`src/rtl/frame_sched.sv`:
```
// frame_sched: frame-slot scheduler arbitrating the frame buffer between the CPU and scan-out.
// A period counter marks frame slots. Each slot boundary starts one scan of FRAME_WORDS addresses,
// unless the CPU holds the buffer, in which case the scan waits for the CPU to release it.
// Optional feature: define FRAME_SCHED_OVERRUN_CNT_EN to add an 8-bit saturating overrun counter output.
module frame_sched #(
  parameter int FRAME_PERIOD = 450000,
  parameter int FRAME_WORDS  = 1024
) (
  input  logic        clk,
  input  logic        reset,
  input  logic        enable,
  input  logic        cpu_req,
  output logic        cpu_gnt,
  output logic        scan_valid,
  input  logic        scan_ready,
  output logic [15:0] scan_addr,
  output logic        frame_tick,
  output logic        frame_done,
`ifdef FRAME_SCHED_OVERRUN_CNT_EN
  output logic        overrun,
  output logic [7:0]  overrun_cnt
`else
  output logic        overrun
`endif
);

  localparam int CNT_W = $clog2(FRAME_PERIOD);
  localparam logic [CNT_W-1:0] CNT_LAST  = CNT_W'(FRAME_PERIOD - 1);
  localparam logic [15:0]      ADDR_LAST = 16'(FRAME_WORDS - 1);

  typedef enum logic [1:0] {IDLE, WAIT_CPU, SCAN, DONE} state_t;

  state_t           state_q;
  logic [CNT_W-1:0] cnt_q;
  logic [CNT_W-1:0] cnt_d;
  logic             cpu_gnt_q;
  logic             scan_valid_q;
  logic [15:0]      scan_addr_q;
  logic             frame_done_q;

  // Next period count: held at zero while disabled, wraps at the end of the slot.
  always_comb begin
    cnt_d = cnt_q + CNT_W'(1);
    if (!enable || (cnt_q == CNT_LAST)) begin
      cnt_d = '0;
    end
  end

  // Period counter register.
  always_ff @(posedge clk or posedge reset) begin
    if (reset) begin
      cnt_q <= '0;
    end else begin
      cnt_q <= cnt_d;
    end
  end

  // Tick and overrun are decoded straight from registered state so they land in the boundary cycle.
  assign frame_tick = enable && (cnt_q == CNT_LAST);
  assign overrun    = frame_tick && (state_q != IDLE);

  // Frame sequencing FSM; all handshake outputs are registered here.
  always_ff @(posedge clk or posedge reset) begin
    if (reset) begin
      state_q      <= IDLE;
      cpu_gnt_q    <= 1'b0;
      scan_valid_q <= 1'b0;
      scan_addr_q  <= '0;
      frame_done_q <= 1'b0;
    end else begin
      case (state_q)
        IDLE: begin
          if (frame_tick) begin
            if (cpu_gnt_q) begin
              // CPU keeps the buffer; the scan is deferred until it lets go.
              state_q <= WAIT_CPU;
            end else begin
              state_q      <= SCAN;
              scan_valid_q <= 1'b1;
              scan_addr_q  <= '0;
              cpu_gnt_q    <= 1'b0;
            end
          end else begin
            cpu_gnt_q <= cpu_req;
          end
        end
        WAIT_CPU: begin
          // Grant drops and scan starts on the same edge, so they never overlap.
          if (!cpu_req) begin
            cpu_gnt_q    <= 1'b0;
            state_q      <= SCAN;
            scan_valid_q <= 1'b1;
            scan_addr_q  <= '0;
          end
        end
        SCAN: begin
          if (scan_ready) begin
            if (scan_addr_q == ADDR_LAST) begin
              state_q      <= DONE;
              scan_valid_q <= 1'b0;
              scan_addr_q  <= '0;
              frame_done_q <= 1'b1;
            end else begin
              scan_addr_q <= scan_addr_q + 16'd1;
            end
          end
        end
        DONE: begin
          // Grant is not reissued here; IDLE resamples cpu_req on the following cycle.
          frame_done_q <= 1'b0;
          state_q      <= IDLE;
        end
        default: begin
          state_q <= IDLE;
        end
      endcase
    end
  end

  assign cpu_gnt    = cpu_gnt_q;
  assign scan_valid = scan_valid_q;
  assign scan_addr  = scan_addr_q;
  assign frame_done = frame_done_q;

`ifdef FRAME_SCHED_OVERRUN_CNT_EN
  logic [7:0] ovr_cnt_q;

  // Saturating 8-bit increment.
  function automatic logic [7:0] sat_inc8(input logic [7:0] v);
    return (v == 8'hFF) ? v : v + 8'd1;
  endfunction

  // Overrun counter: counts overrun pulses, only reset clears it.
  always_ff @(posedge clk or posedge reset) begin
    if (reset) begin
      ovr_cnt_q <= '0;
    end else if (overrun) begin
      ovr_cnt_q <= sat_inc8(ovr_cnt_q);
    end
  end

  assign overrun_cnt = ovr_cnt_q;
`endif

endmodule

```
`config.mk`:
```
export PLATFORM = asap7
export DESIGN_NAME = frame_sched
export DESIGN_NICKNAME = d
export VERILOG_FILES = /design/src/rtl/frame_sched.sv
export SDC_FILE = /design/constraint.sdc
export NUM_CORES = 1
export LEC_CHECK = 0
export BUFFER_PORTS_ARGS = -buffer_cell BUFx2_ASAP7_75t_R
export CORE_MARGIN = 1
export CORE_UTILIZATION = 30
export CORNER = TC
export DETAILED_ROUTE_END_ITERATION = 7
export PLACE_DENSITY_LB_ADDON = 0.25
export SLEW_MARGIN = 25
export SYNTH_ARGS = -nofsm -noshare
export SYNTH_HDL_FRONTEND = slang
export SYNTH_SLANG_ARGS = --single-unit
```
`constraint.sdc`:
```
# times in ps, capacitances in fF
create_clock -name clk -period 420 [get_ports clk]
set_input_delay 84 -clock clk [delete_from_list [all_inputs] [get_ports clk]]
set_output_delay 84 -clock clk [all_outputs]
set_load 10 [all_outputs]
```
==> metrics.md, run 1 <==
| Metric | Value |
|---|---|
| Status | finished, final reports clean |
| CP delay by family, top | simple AND/OR/NAND/NOR gates |
| R2r startpoint | cnt_q[3] |
| Placed Cells | between 300 and 400 |
| Netlist cell types | 28 |
| Post-layout net count | ~330 |
| Vias post-DR | roughly 2700 |
| Path depth of the worst reg2reg path | 6 |
| Worst Setup Start Kind | flop |
| Share of layout cells above drive strength 1 | 23.85% |
| WHS | roughly 52 ps |
| WS Path Type | flop to output pin |
| Mapped Cells | 251 |
| Max_slew headroom | between 60% and 70% |
| Routed length on M3 | ~370 um |
| Largest area contributor in the netlist | DFFASRHQNx1 |
| CTS tree | done |
| RSZ-0062 raised after global routing | no |
| Main flop type after synthesis | DFFASRHQNx1 |
| Share of the synthesized area in the top cell type | 44.03% |
| Synth area leaders | DFFASRHQNx1, AND3x1, NAND2x1, OR3x1, OR4x1 |
| Hold Path Sink | cnt_q[2] |
| Critical path data required time | about 340 ps |
| Worst Hold Depth | 2 |
| Ys Warns | 1 |
| Antenna violation net count after detailed routing | 0 |
| Maximum VDD drop | between 2000 and 2500 uV |
| Syn_area_per_cell | approximately 0.14 sq um |
| Fin cells | about 400 |
| Slew at the pin closest to its max-slew limit | ~120 ps |
| GR Overflow Total | 0 |
| Max FO, Critical Path | 5 |
| Final GP Congestion | 0.5230 |
| Clk slew on worst S/H paths | 22 ps |
| Worst path cell trace | OR4x1 > OR5x1 > NOR2x1 > AND2x2 > BUFx3 |
| Wl on M2 | about 300 um |
| Routed M4 length | ~36 um |
| Largest net degree at the start of global routing | 41 |
| GRT Total Usage | about 5.5% |
| CTS H-tree depth | 2 |
| Core Region | approximately 110 sq um |
| Routed len/inst | between 1.5 and 2 um |
| Fin crit share | 97.70% |
| Chip Height | about 13 um |
| Flop and latch count out of synthesis | 40 |
| Post-Syn Area | 34.44 sq um |
| Root buffer cell | BUFx4 |
| Starting Density | a little under a third |
| Die area | 161.6 sq um |
| Ys async rst share | 100.0% |
| First-pass GRT wire length | 1.178 mm |
| MaxCap Viol Count | 0 |
| Post-Route WL | a little over 700 um |
| Synth-to-Final Area Change | 20.70% |
| Post-DP HPWL | 517.6 um |
| DRC | 0 |
| Die width | roughly 13 um |
| Core Rows | 39 |
| R2r setup slk | roughly 55 ps |
| Clock latency on the worst-skew pair | around 58 ps |
| Clock sink count | 40 |
| Final setup fails | 0 |
| Pins Over Slew Limit | 0 |
| N_diodes | 0 |
| Max incr delay on CP | a little over 70 ps |
| Worst hold-check path type | input pin to flop |
| CTS buffer count | 5 |
| WP buf/inv | 1 |
| RR Endpoint | cnt_q[16] |
| Fmax | between 2 and 2.5 GHz |
| Final-report hold violation count | 0 |
| First-pass iteration count of the detailed router | 3 |
| Buffers on Ports | 25 |
| Arrival @ worst endpoint | 326 ps |
| Power per standard cell area | 8030 mW/mm^2 |
| Vias in the first global route | around 2500 |
| Most common cell in the netlist | DFFASRHQNx1 |
| Crit end category | output pin |
| DR vias/cell | 6.595 |
| Leak pwr | between 20 and 30 nW |
| Setup Skew | 4.702 ps |
| Post-route minimum period | approximately 410 ps |
| Clock Path Buffers | 2 |
| Slowest CP cell | DFFASRHQNx1 |
| IO Count | 26 |
| Hold Startpoint | enable |
| Sum Neg Setup Slack | 0 ps |
| Hold buffer count at CTS | 0 |
| Iter 0 DRT Violations | 107 |
| Most frequent cells after synthesis | DFFASRHQNx1, INVx1, AND3x1, NAND2x1, OR3x1 |
| Sequential area share after synthesis | around 44% |
## power by group
group          switching, mW  internal (mW)  leakage [nW]  total, mW
Combinational          0.105         0.0575          22.2      0.163
Sequential            0.0138         0.0843          5.86     0.0982
Clock                 0.0382         0.0348          1.05     0.0730
## logic make-up (layout without fill, tap and decap cells)
kind of cell              Yosys count  after routing  synth area share (%)
AOI/OAI and AO/OA                  39             39                 12.83
xor gates and xnor gates            4              4                 1.863
buffers and inverters              34             71                 5.038
DFF                                40             40                 44.03
other                               1             40                0.1270
and+or+nand+nor                   133            133                 36.11
## timing repair
| action | 4_1_cts | 5_1_grt |
|---|---|---|
| endpoints found under the setup margin | 1 | 1 |
| pin swaps | 0 | 2 |
| setup buffers | 6 | 3 |
| gates resized for setup | 0 | 1 |
## registers in the layout (all words and copies together), names as in the netlist
signal,cells
cnt_q,19
frame_done,1
scan_addr,16
scan_valid,1
cpu_gnt,1
state_q,2
## cell usage in the layout (no fill, tap or decap), drive strengths merged
master / n
BUF: 44
DFFASRHQN: 40
TIEHI: 40
INV: 27
AND3: 26
NAND2: 24
OR3: 21
OR4: 15
AND2: 13
AO21: 12
NOR2: 11
OR5: 10
OAI21: 10
OR2: 6
OA21: 5
AO221: 5
AND5: 4
OA211: 3
XOR2: 3
AND4: 2
AOI211: 2
NOR3: 1
AO32: 1
OA22: 1
XNOR2: 1
## per-stage QoR
stage          instance area (sq um)  util (%)  worst slack (ps)  power [mW]
3_5_place_dp                   39.91     35.62             55.33      0.2620
3_3_place_gp                   39.91     35.62             58.36      0.2619
2_1_floorplan                  36.14         -             35.97      0.2383
5_1_grt                        41.57     37.11            0.3305      0.3483
6_report                       41.57     37.11             9.679      0.3338
4_1_cts                        41.29     36.86           0.08127      0.3357
## per-layer routing
layer  part of all wire (%)  track usage, %  vias up
M7                        0               0        -
M6                        0               0        0
M5                      1.4          0.9077        0
M4                      5.0           1.392       26
M3                       52           11.45      118
M2                       41           12.92     1519
M1                        -               -     1008
## final cells by class
type	instances	area, sq um
clock buffer	7	0.7873
clock inverter	1	0.07290
fill	586	70.45
inverter	26	1.137
multi-input combinational	176	17.50
sequential	40	15.16
tap	78	2.274
tie	40	1.750
timing repair buffer	37	2.887
## how the worst max path moves through the flow
stage | startpoint | end | slack [ps] | cells past startpoint
final | cnt_q[17] | overrun | 10 | 5
after global routing | cnt_q[17] | overrun | 0.3 | 5
after CTS | cnt_q[15] | overrun | 0.08 | 5
after detailed placement | cnt_q[0] | overrun | 55 | 5
after global placement | cnt_q[0] | overrun | 58 | 5
after floorplan | cnt_q[0] | overrun | 36 | 4
No activity file was read; power rests on OpenSTA's default activity.
==> run 2, diff against run 1 <==
RECOVER_POWER = 25   (was not set)
clock period = 525 ps   (was 420 ps; I/O delays follow)
==> run 2 against run 1 <==
Highest routed layer unchanged. Count of clock-buffer cells in the layout unchanged. Global-route usage down 0.14 points. Critical path depth unchanged. Hold slack better by 5.3 ps.
==> metrics.md, run 2 (synthesized netlist as in run 1, its figures left out) <==
| Metric | Value |
|---|---|
| Clock latency on the worst-skew pair | 56 ps (-2 ps) |
| Overall power | 0.2642 mW (-21%) |
| Wl on M2 | 294 um (-0.68%) |
| Chip Height | 12.71 um (unchanged) |
| Largest register FFs | 19 (unchanged) |
| Vias post-DR | 2610 (-2.3%) |
| Clock sink count | 40 (unchanged) |
| P_int | 0.1406 mW (-20%) |
| N_diodes | 0 (unchanged) |
| Final setup fails | 0 (unchanged) |
| Power per standard cell area | 6512 mW/mm^2 (-19%) |
| CTS H-tree depth | 2 (unchanged) |
| Core Rows | 39 (unchanged) |
| Post-DP HPWL | 518.2 um (+0.12%) |
| First-pass GRT wire length | 1.150 mm (-2.4%) |
| Worst Setup Start Kind | flop |
| Antenna violation net count after detailed routing | 0 (unchanged) |
| Sum Neg Setup Slack | 0 ps (unchanged) |
| Clock Path Buffers | 2 (unchanged) |
| Fin crit share | ~86% |
| CTS buffer count | 5 (unchanged) |
| Clk slew on worst S/H paths | 22 ps (about the same) |
| Post-route minimum period | roughly 450 ps |
| Largest net degree at the start of global routing | 41 (unchanged) |
| Routed M4 length | 37 um (+2.8%) |
| Final-report hold violation count | 0 (unchanged) |
| Worst path cell trace | OR4x1 > OR5x1 > NOR2x1 > AND2x2 > BUFx2 |
| Final GP Congestion | 0.5377 (+2.8%) |
| Buffers on Ports | 25 (unchanged) |
| Setup Skew | 3.530 ps (-1.171 ps) |
| Leak pwr | 27.08 nW (-6.9%) |
| DP Worst Slack | 128.4 ps (+73.06 ps) |
| MaxCap Viol Count | 0 (unchanged) |
| Status | finished, final reports clean |
| NetSw | 0.1236 mW (-21%) |
| Iter 0 DRT Violations | 90 (-16%) |
| CTS tree | done |
| Root buffer cell | BUFx4 |
| Die area | 161.6 sq um (unchanged) |
| IO Count | 26 (unchanged) |
| Hold buffer count at CTS | 0 (unchanged) |
| DR vias/cell | 6.641 (+0.70%) |
| RSZ-0062 raised after global routing | no |
| Max_slew headroom | 44.33% (-17 points) |
| Gates resized, CTS repair | 0 (unchanged) |
| First-pass iteration count of the detailed router | 3 (unchanged) |
| Clock power share | 22.3% (+0.4 points) |
| WS Path Type | flop to output pin |
| GRT Total Usage | 5.351% (-0.14 points) |
| PnR worst setup slack | 75.87 ps (+66.19 ps) |
| CP delay by family, top | simple AND/OR/NAND/NOR gates |
| Worst hold-check path type | flop to flop |
| Commonest non-fill, non-tap cells in the layout | DFFASRHQNx1, TIEHIx1, INVx1, BUFx2, AND3x1 |
| Comb power frac | 46.8% (-1.9 points) |
| Crit end category | output pin |
| Arrival @ worst endpoint | 344 ps (+18 ps) |
| Vias in the first global route | 2382 (-3.1%) |
| Fillers | 593 (+1.2%) |
| DRC | 0 (unchanged) |
| Sw Ratio | 46.78% (-0.30 points) |
| Reg power frac | 30.9% (+1.5 points) |
| Biggest register | cnt_q |
| Synth-to-Final Area Change | 17.82% |
| Maximum VDD drop | 1981 uV (-13%) |
| Routed len/inst | 1.807 um (+2.3%) |
| Post-layout net count | 320 (-3.3%) |
| Slowest CP cell | DFFASRHQNx1 |
| Fmax | 2.227 GHz |
| WP buf/inv | 1 (unchanged) |
| Slew at the pin closest to its max-slew limit | 178.1 ps (+55.19 ps) |
| Starting Density | 30.74% (unchanged) |
| Critical path data required time | 420 ps (+84 ps) |
| Die width | 12.71 um (unchanged) |
| Max incr delay on CP | 81 ps (+9 ps) |
| Pins Over Slew Limit | 0 (unchanged) |
| Max FO, Critical Path | 6 (+1) |
| Post-Route WL | 710 um (-0.70%) |
| Share of layout cells above drive strength 1 | 20.95% (-2.9 points) |
| Core Region | 112.0 sq um (unchanged) |
| Setup Fix Bufs, Post-CTS | 0 (-6) |
| Routed length on M3 | 370 um (-0.54%) |
| GR Overflow Total | 0 (unchanged) |
[run 2: cell count changes in the layout (fill, tap and decap cells not counted)]
| cell | before | now |
|---|---|---|
| BUFx3 | 13 | 0 |
| BUFx8 | 0 | 2 |
| BUFx2 | 25 | 26 |
| INVx3 | 1 | 0 |
| BUFx10 | 1 | 0 |
[run 2: final timing paths]
| kind | cells after the start | slack [ps] | endpoint | start |
|---|---|---|---|---|
| hold reg to reg | 1 | 57 | scan_valid | scan_valid |
| setup reg to reg | 5 | 165 | cnt_q[16] | cnt_q[0] |
| min in group asynchronous | 3 | 103 | scan_addr[14] | reset |
| hold / removal | 1 | 57 | scan_valid | scan_valid |
| max in group asynchronous | 3 | 386 | cnt_q[4] | reset |
| setup / recovery | 5 | 76 | overrun | cnt_q[0] |
[run 2: power by group through the flow]
stage	registers, mW	logic, mW	clock network, mW
after floorplan	0.0771	0.114	0
after global routing	0.0824	0.130	0.0624
after global placement	0.0832	0.124	0
after detailed placement	0.0834	0.124	0
after CTS	0.0815	0.124	0.0601
final	0.0817	0.124	0.0588
[run 2: metrics by stage]
step / cells / hold slack (ps) / instance area, sq um / utilization (%)
6_report: 393 / 57.09 / 40.58 / 36.22
5_1_grt: 393 / 58.90 / 40.58 / 36.22
4_1_cts: 393 / 57.95 / 40.59 / 36.24
3_5_place_dp: 386 / 58.53 / 39.73 / 35.47
3_3_place_gp: 386 / 57.17 / 39.73 / 35.47
2_1_floorplan: 290 / 55.13 / 36.14 / -
[run 2: metal layers]
layer  global-route usage (%)  part of all wire (%)
M7                          0                     0
M6                          0                     0
M5                     0.8069                   1.1
M4                      1.440                   5.2
M3                      11.40                    52
M2                      12.30                    41
[run 2: layout make-up]
class                      count  area [sq um]  share of cell area (%)
timing repair buffer          26         1.895                   4.671
sequential                    40         15.16                   37.37
tie                           40         1.750                   4.312
tap                           78         2.274                   5.605
clock buffer                   7        0.8602                   2.120
multi-input combinational    176         17.50                   43.12
inverter                      26         1.137                   2.803
==> run 3, diff against run 2 <==
CORE_ASPECT_RATIO = 0.75   (was not set)
==> run 3 against run 2 <==
Design area shrank 0.14%. Worst setup slack worse by 4.2 ps. Sequential share of layout area up 0.054 points. Critical path depth stayed put. Clock skew increased by 0.35 ps. Final cell count fell by 2.3%. Global-route usage rose by 0.25 points. Count of clock-buffer cells in the layout is 1 higher. Highest routed layer unchanged. Register-to-register slack got worse by 2 ps. Fmax is 0.93% lower.
==> metrics.md, run 3 (synthesized netlist as in run 1, its figures left out) <==
| Metric | Value |
|---|---|
| Die area | 162.1 sq um (+0.27%) |
| Worst Setup Start Kind | flop |
| CTS tree | done |
| Largest net degree at the start of global routing | 41 (unchanged) |
| GRT Total Usage | 5.605% (+0.25 points) |
| First-pass GRT wire length | 1.173 mm (+2.0%) |
| Max incr delay on CP | 79 ps (-2 ps) |
| Critical path data required time | 420 ps (about the same) |
| Post-layout net count | 320 (unchanged) |
| Leak pwr | 27.45 nW (+1.4%) |
| Routed length on M3 | 336 um (-9.2%) |
| Routed len/inst | 1.906 um (+5.5%) |
| Post-route minimum period | 453.3 ps (+4.206 ps) |
| IO Count | 26 (unchanged) |
| Final-report hold violation count | 0 (unchanged) |
| Routed M4 length | 45 um (+22%) |
| Synth-to-Final Area Change | 17.65% |
| PnR worst setup slack | 71.66 ps (-4.206 ps) |
| Crit end category | output pin |
| WP buf/inv | 1 (unchanged) |
| Fillers | 591 (-0.34%) |
| Setup Skew | 3.880 ps (+0.3499 ps) |
| R2r setup slk | 163 ps (-2 ps) |
| Max FO, Critical Path | 5 (-1) |
| Clock sink count | 40 (unchanged) |
| Fmax | 2.206 GHz (-0.93%) |
| Max_slew headroom | 44.01% (-0.32 points) |
| RSZ-0062 raised after global routing | no |
| Slew at the pin closest to its max-slew limit | 179.2 ps (+1.011 ps) |
| CTS buffer count | 5 (unchanged) |
| WHS | 58.88 ps (+1.788 ps) |
| Hold buffer count at CTS | 0 (unchanged) |
| Arrival @ worst endpoint | 348 ps (+4 ps) |
| Pins Over Slew Limit | 0 (unchanged) |
| Die width | 14.37 um (+13%) |
| WS Path Type | flop to output pin |
| CP delay by family, top | simple AND/OR/NAND/NOR gates |
| Post-Route WL | 732 um (+3.1%) |
| Root buffer cell | BUFx4 |
| Biggest register | cnt_q |
| MaxCap Viol Count | 0 (unchanged) |
| Post-DP HPWL | 529.2 um (+2.1%) |
| Vias post-DR | 2642 (+1.2%) |
| Final setup fails | 0 (unchanged) |
| DRC | 0 (unchanged) |
| Largest register FFs | 19 (unchanged) |
| Vias in the first global route | 2335 (-2.0%) |
| Clock Path Buffers | 2 (unchanged) |
| Core Region | 113.0 sq um (+0.90%) |
| Worst hold-check path type | flop to flop |
| Iter 0 DRT Violations | 77 (-14%) |
| Gates resized, CTS repair | 0 (unchanged) |
| N_diodes | 0 (unchanged) |
| GR Overflow Total | 0 (unchanged) |
| Commonest non-fill, non-tap cells in the layout | DFFASRHQNx1, TIEHIx1, INVx1, BUFx2, AND3x1 |
| First-pass iteration count of the detailed router | 4 (+1) |
| Share of layout cells above drive strength 1 | 21.20% (+0.25 points) |
| Final GP Congestion | 0.5475 (+1.8%) |
| DP Worst Slack | 126.5 ps (-1.928 ps) |
| Worst path cell trace | OR4x1 > OR5x1 > NOR2x1 > AND2x2 > BUFx2 |
| Buffers on Ports | 25 (unchanged) |
| Status | finished, final reports clean |
| Power per standard cell area | 6787 mW/mm^2 (+4.2%) |
| Clock latency on the worst-skew pair | 56 ps (about the same) |
| Wl on M2 | 328 um (+12%) |
| Setup Fix Bufs, Post-CTS | 0 (unchanged) |
| Sum Neg Setup Slack | 0 ps (unchanged) |
| CTS H-tree depth | 2 (unchanged) |
| DR vias/cell | 6.880 (+3.6%) |
| Chip Height | 11.28 um (-11%) |
| Slowest CP cell | DFFASRHQNx1 |
| Clk slew on worst S/H paths | 23 ps (about the same) |
| Starting Density | 30.47% (-0.27 points) |
| Antenna violation net count after detailed routing | 0 (unchanged) |
| Maximum VDD drop | 2309 uV (+17%) |
| Core Rows | 34 (-13%) |
| Fin crit share | 86.35% (+0.80 points) |
## run 3: final cells by class
class	instances	area [sq um]	share of cell area (%)
Multi-Input combinational cell	176	17.50	43.18
Sequential cell	40	15.16	37.42
Tap cell	68	1.983	4.894
Timing Repair Buffer	26	1.895	4.678
Tie cell	40	1.750	4.318
Inverter	26	1.137	2.807
Clock buffer	8	1.094	2.699
## run 3: worst paths after layout
path | start | endpoint | cells past startpoint
max | cnt_q[6] | overrun | 5
min | scan_valid | scan_valid | 1
max reg2reg | cnt_q[0] | cnt_q[16] | 5
min reg2reg | scan_valid | scan_valid | 1
max in group asynchronous | reset | cnt_q[18] | 3
min in group asynchronous | reset | cnt_q[9] | 3
## run 3: metal layers
layer	global-route usage, %	share of wire (%)	up-vias
M1	-	-	986
M2	14.37	45	1501
M3	10.10	46	128
M4	1.308	6.1	27
M5	1.666	2.9	0
M6	0	0	0
M7	0	0	-
## run 3: stage by stage
stage                     instance area (sq um)  std cells  util, %  total power, mW
after global placement                    39.44        376    34.89           0.2082
after floorplan                           36.14        290        -           0.1907
after CTS                                 40.53        384    35.86           0.2774
final                                     40.52        384    35.85           0.2750
after global routing                      40.52        384    35.85           0.2858
after detailed placement                  39.44        376    34.89           0.2076
## run 3: where the power goes
| group | leakage [nW] | total [mW] | switching [mW] | internal, mW |
|---|---|---|---|---|
| clock network | 1.45 | 0.0694 | 0.0299 | 0.0395 |
| logic | 20.1 | 0.124 | 0.0807 | 0.0431 |
| registers | 5.86 | 0.0817 | 0.0142 | 0.0675 |
| total | 27.5 | 0.275 | 0.125 | 0.150 |
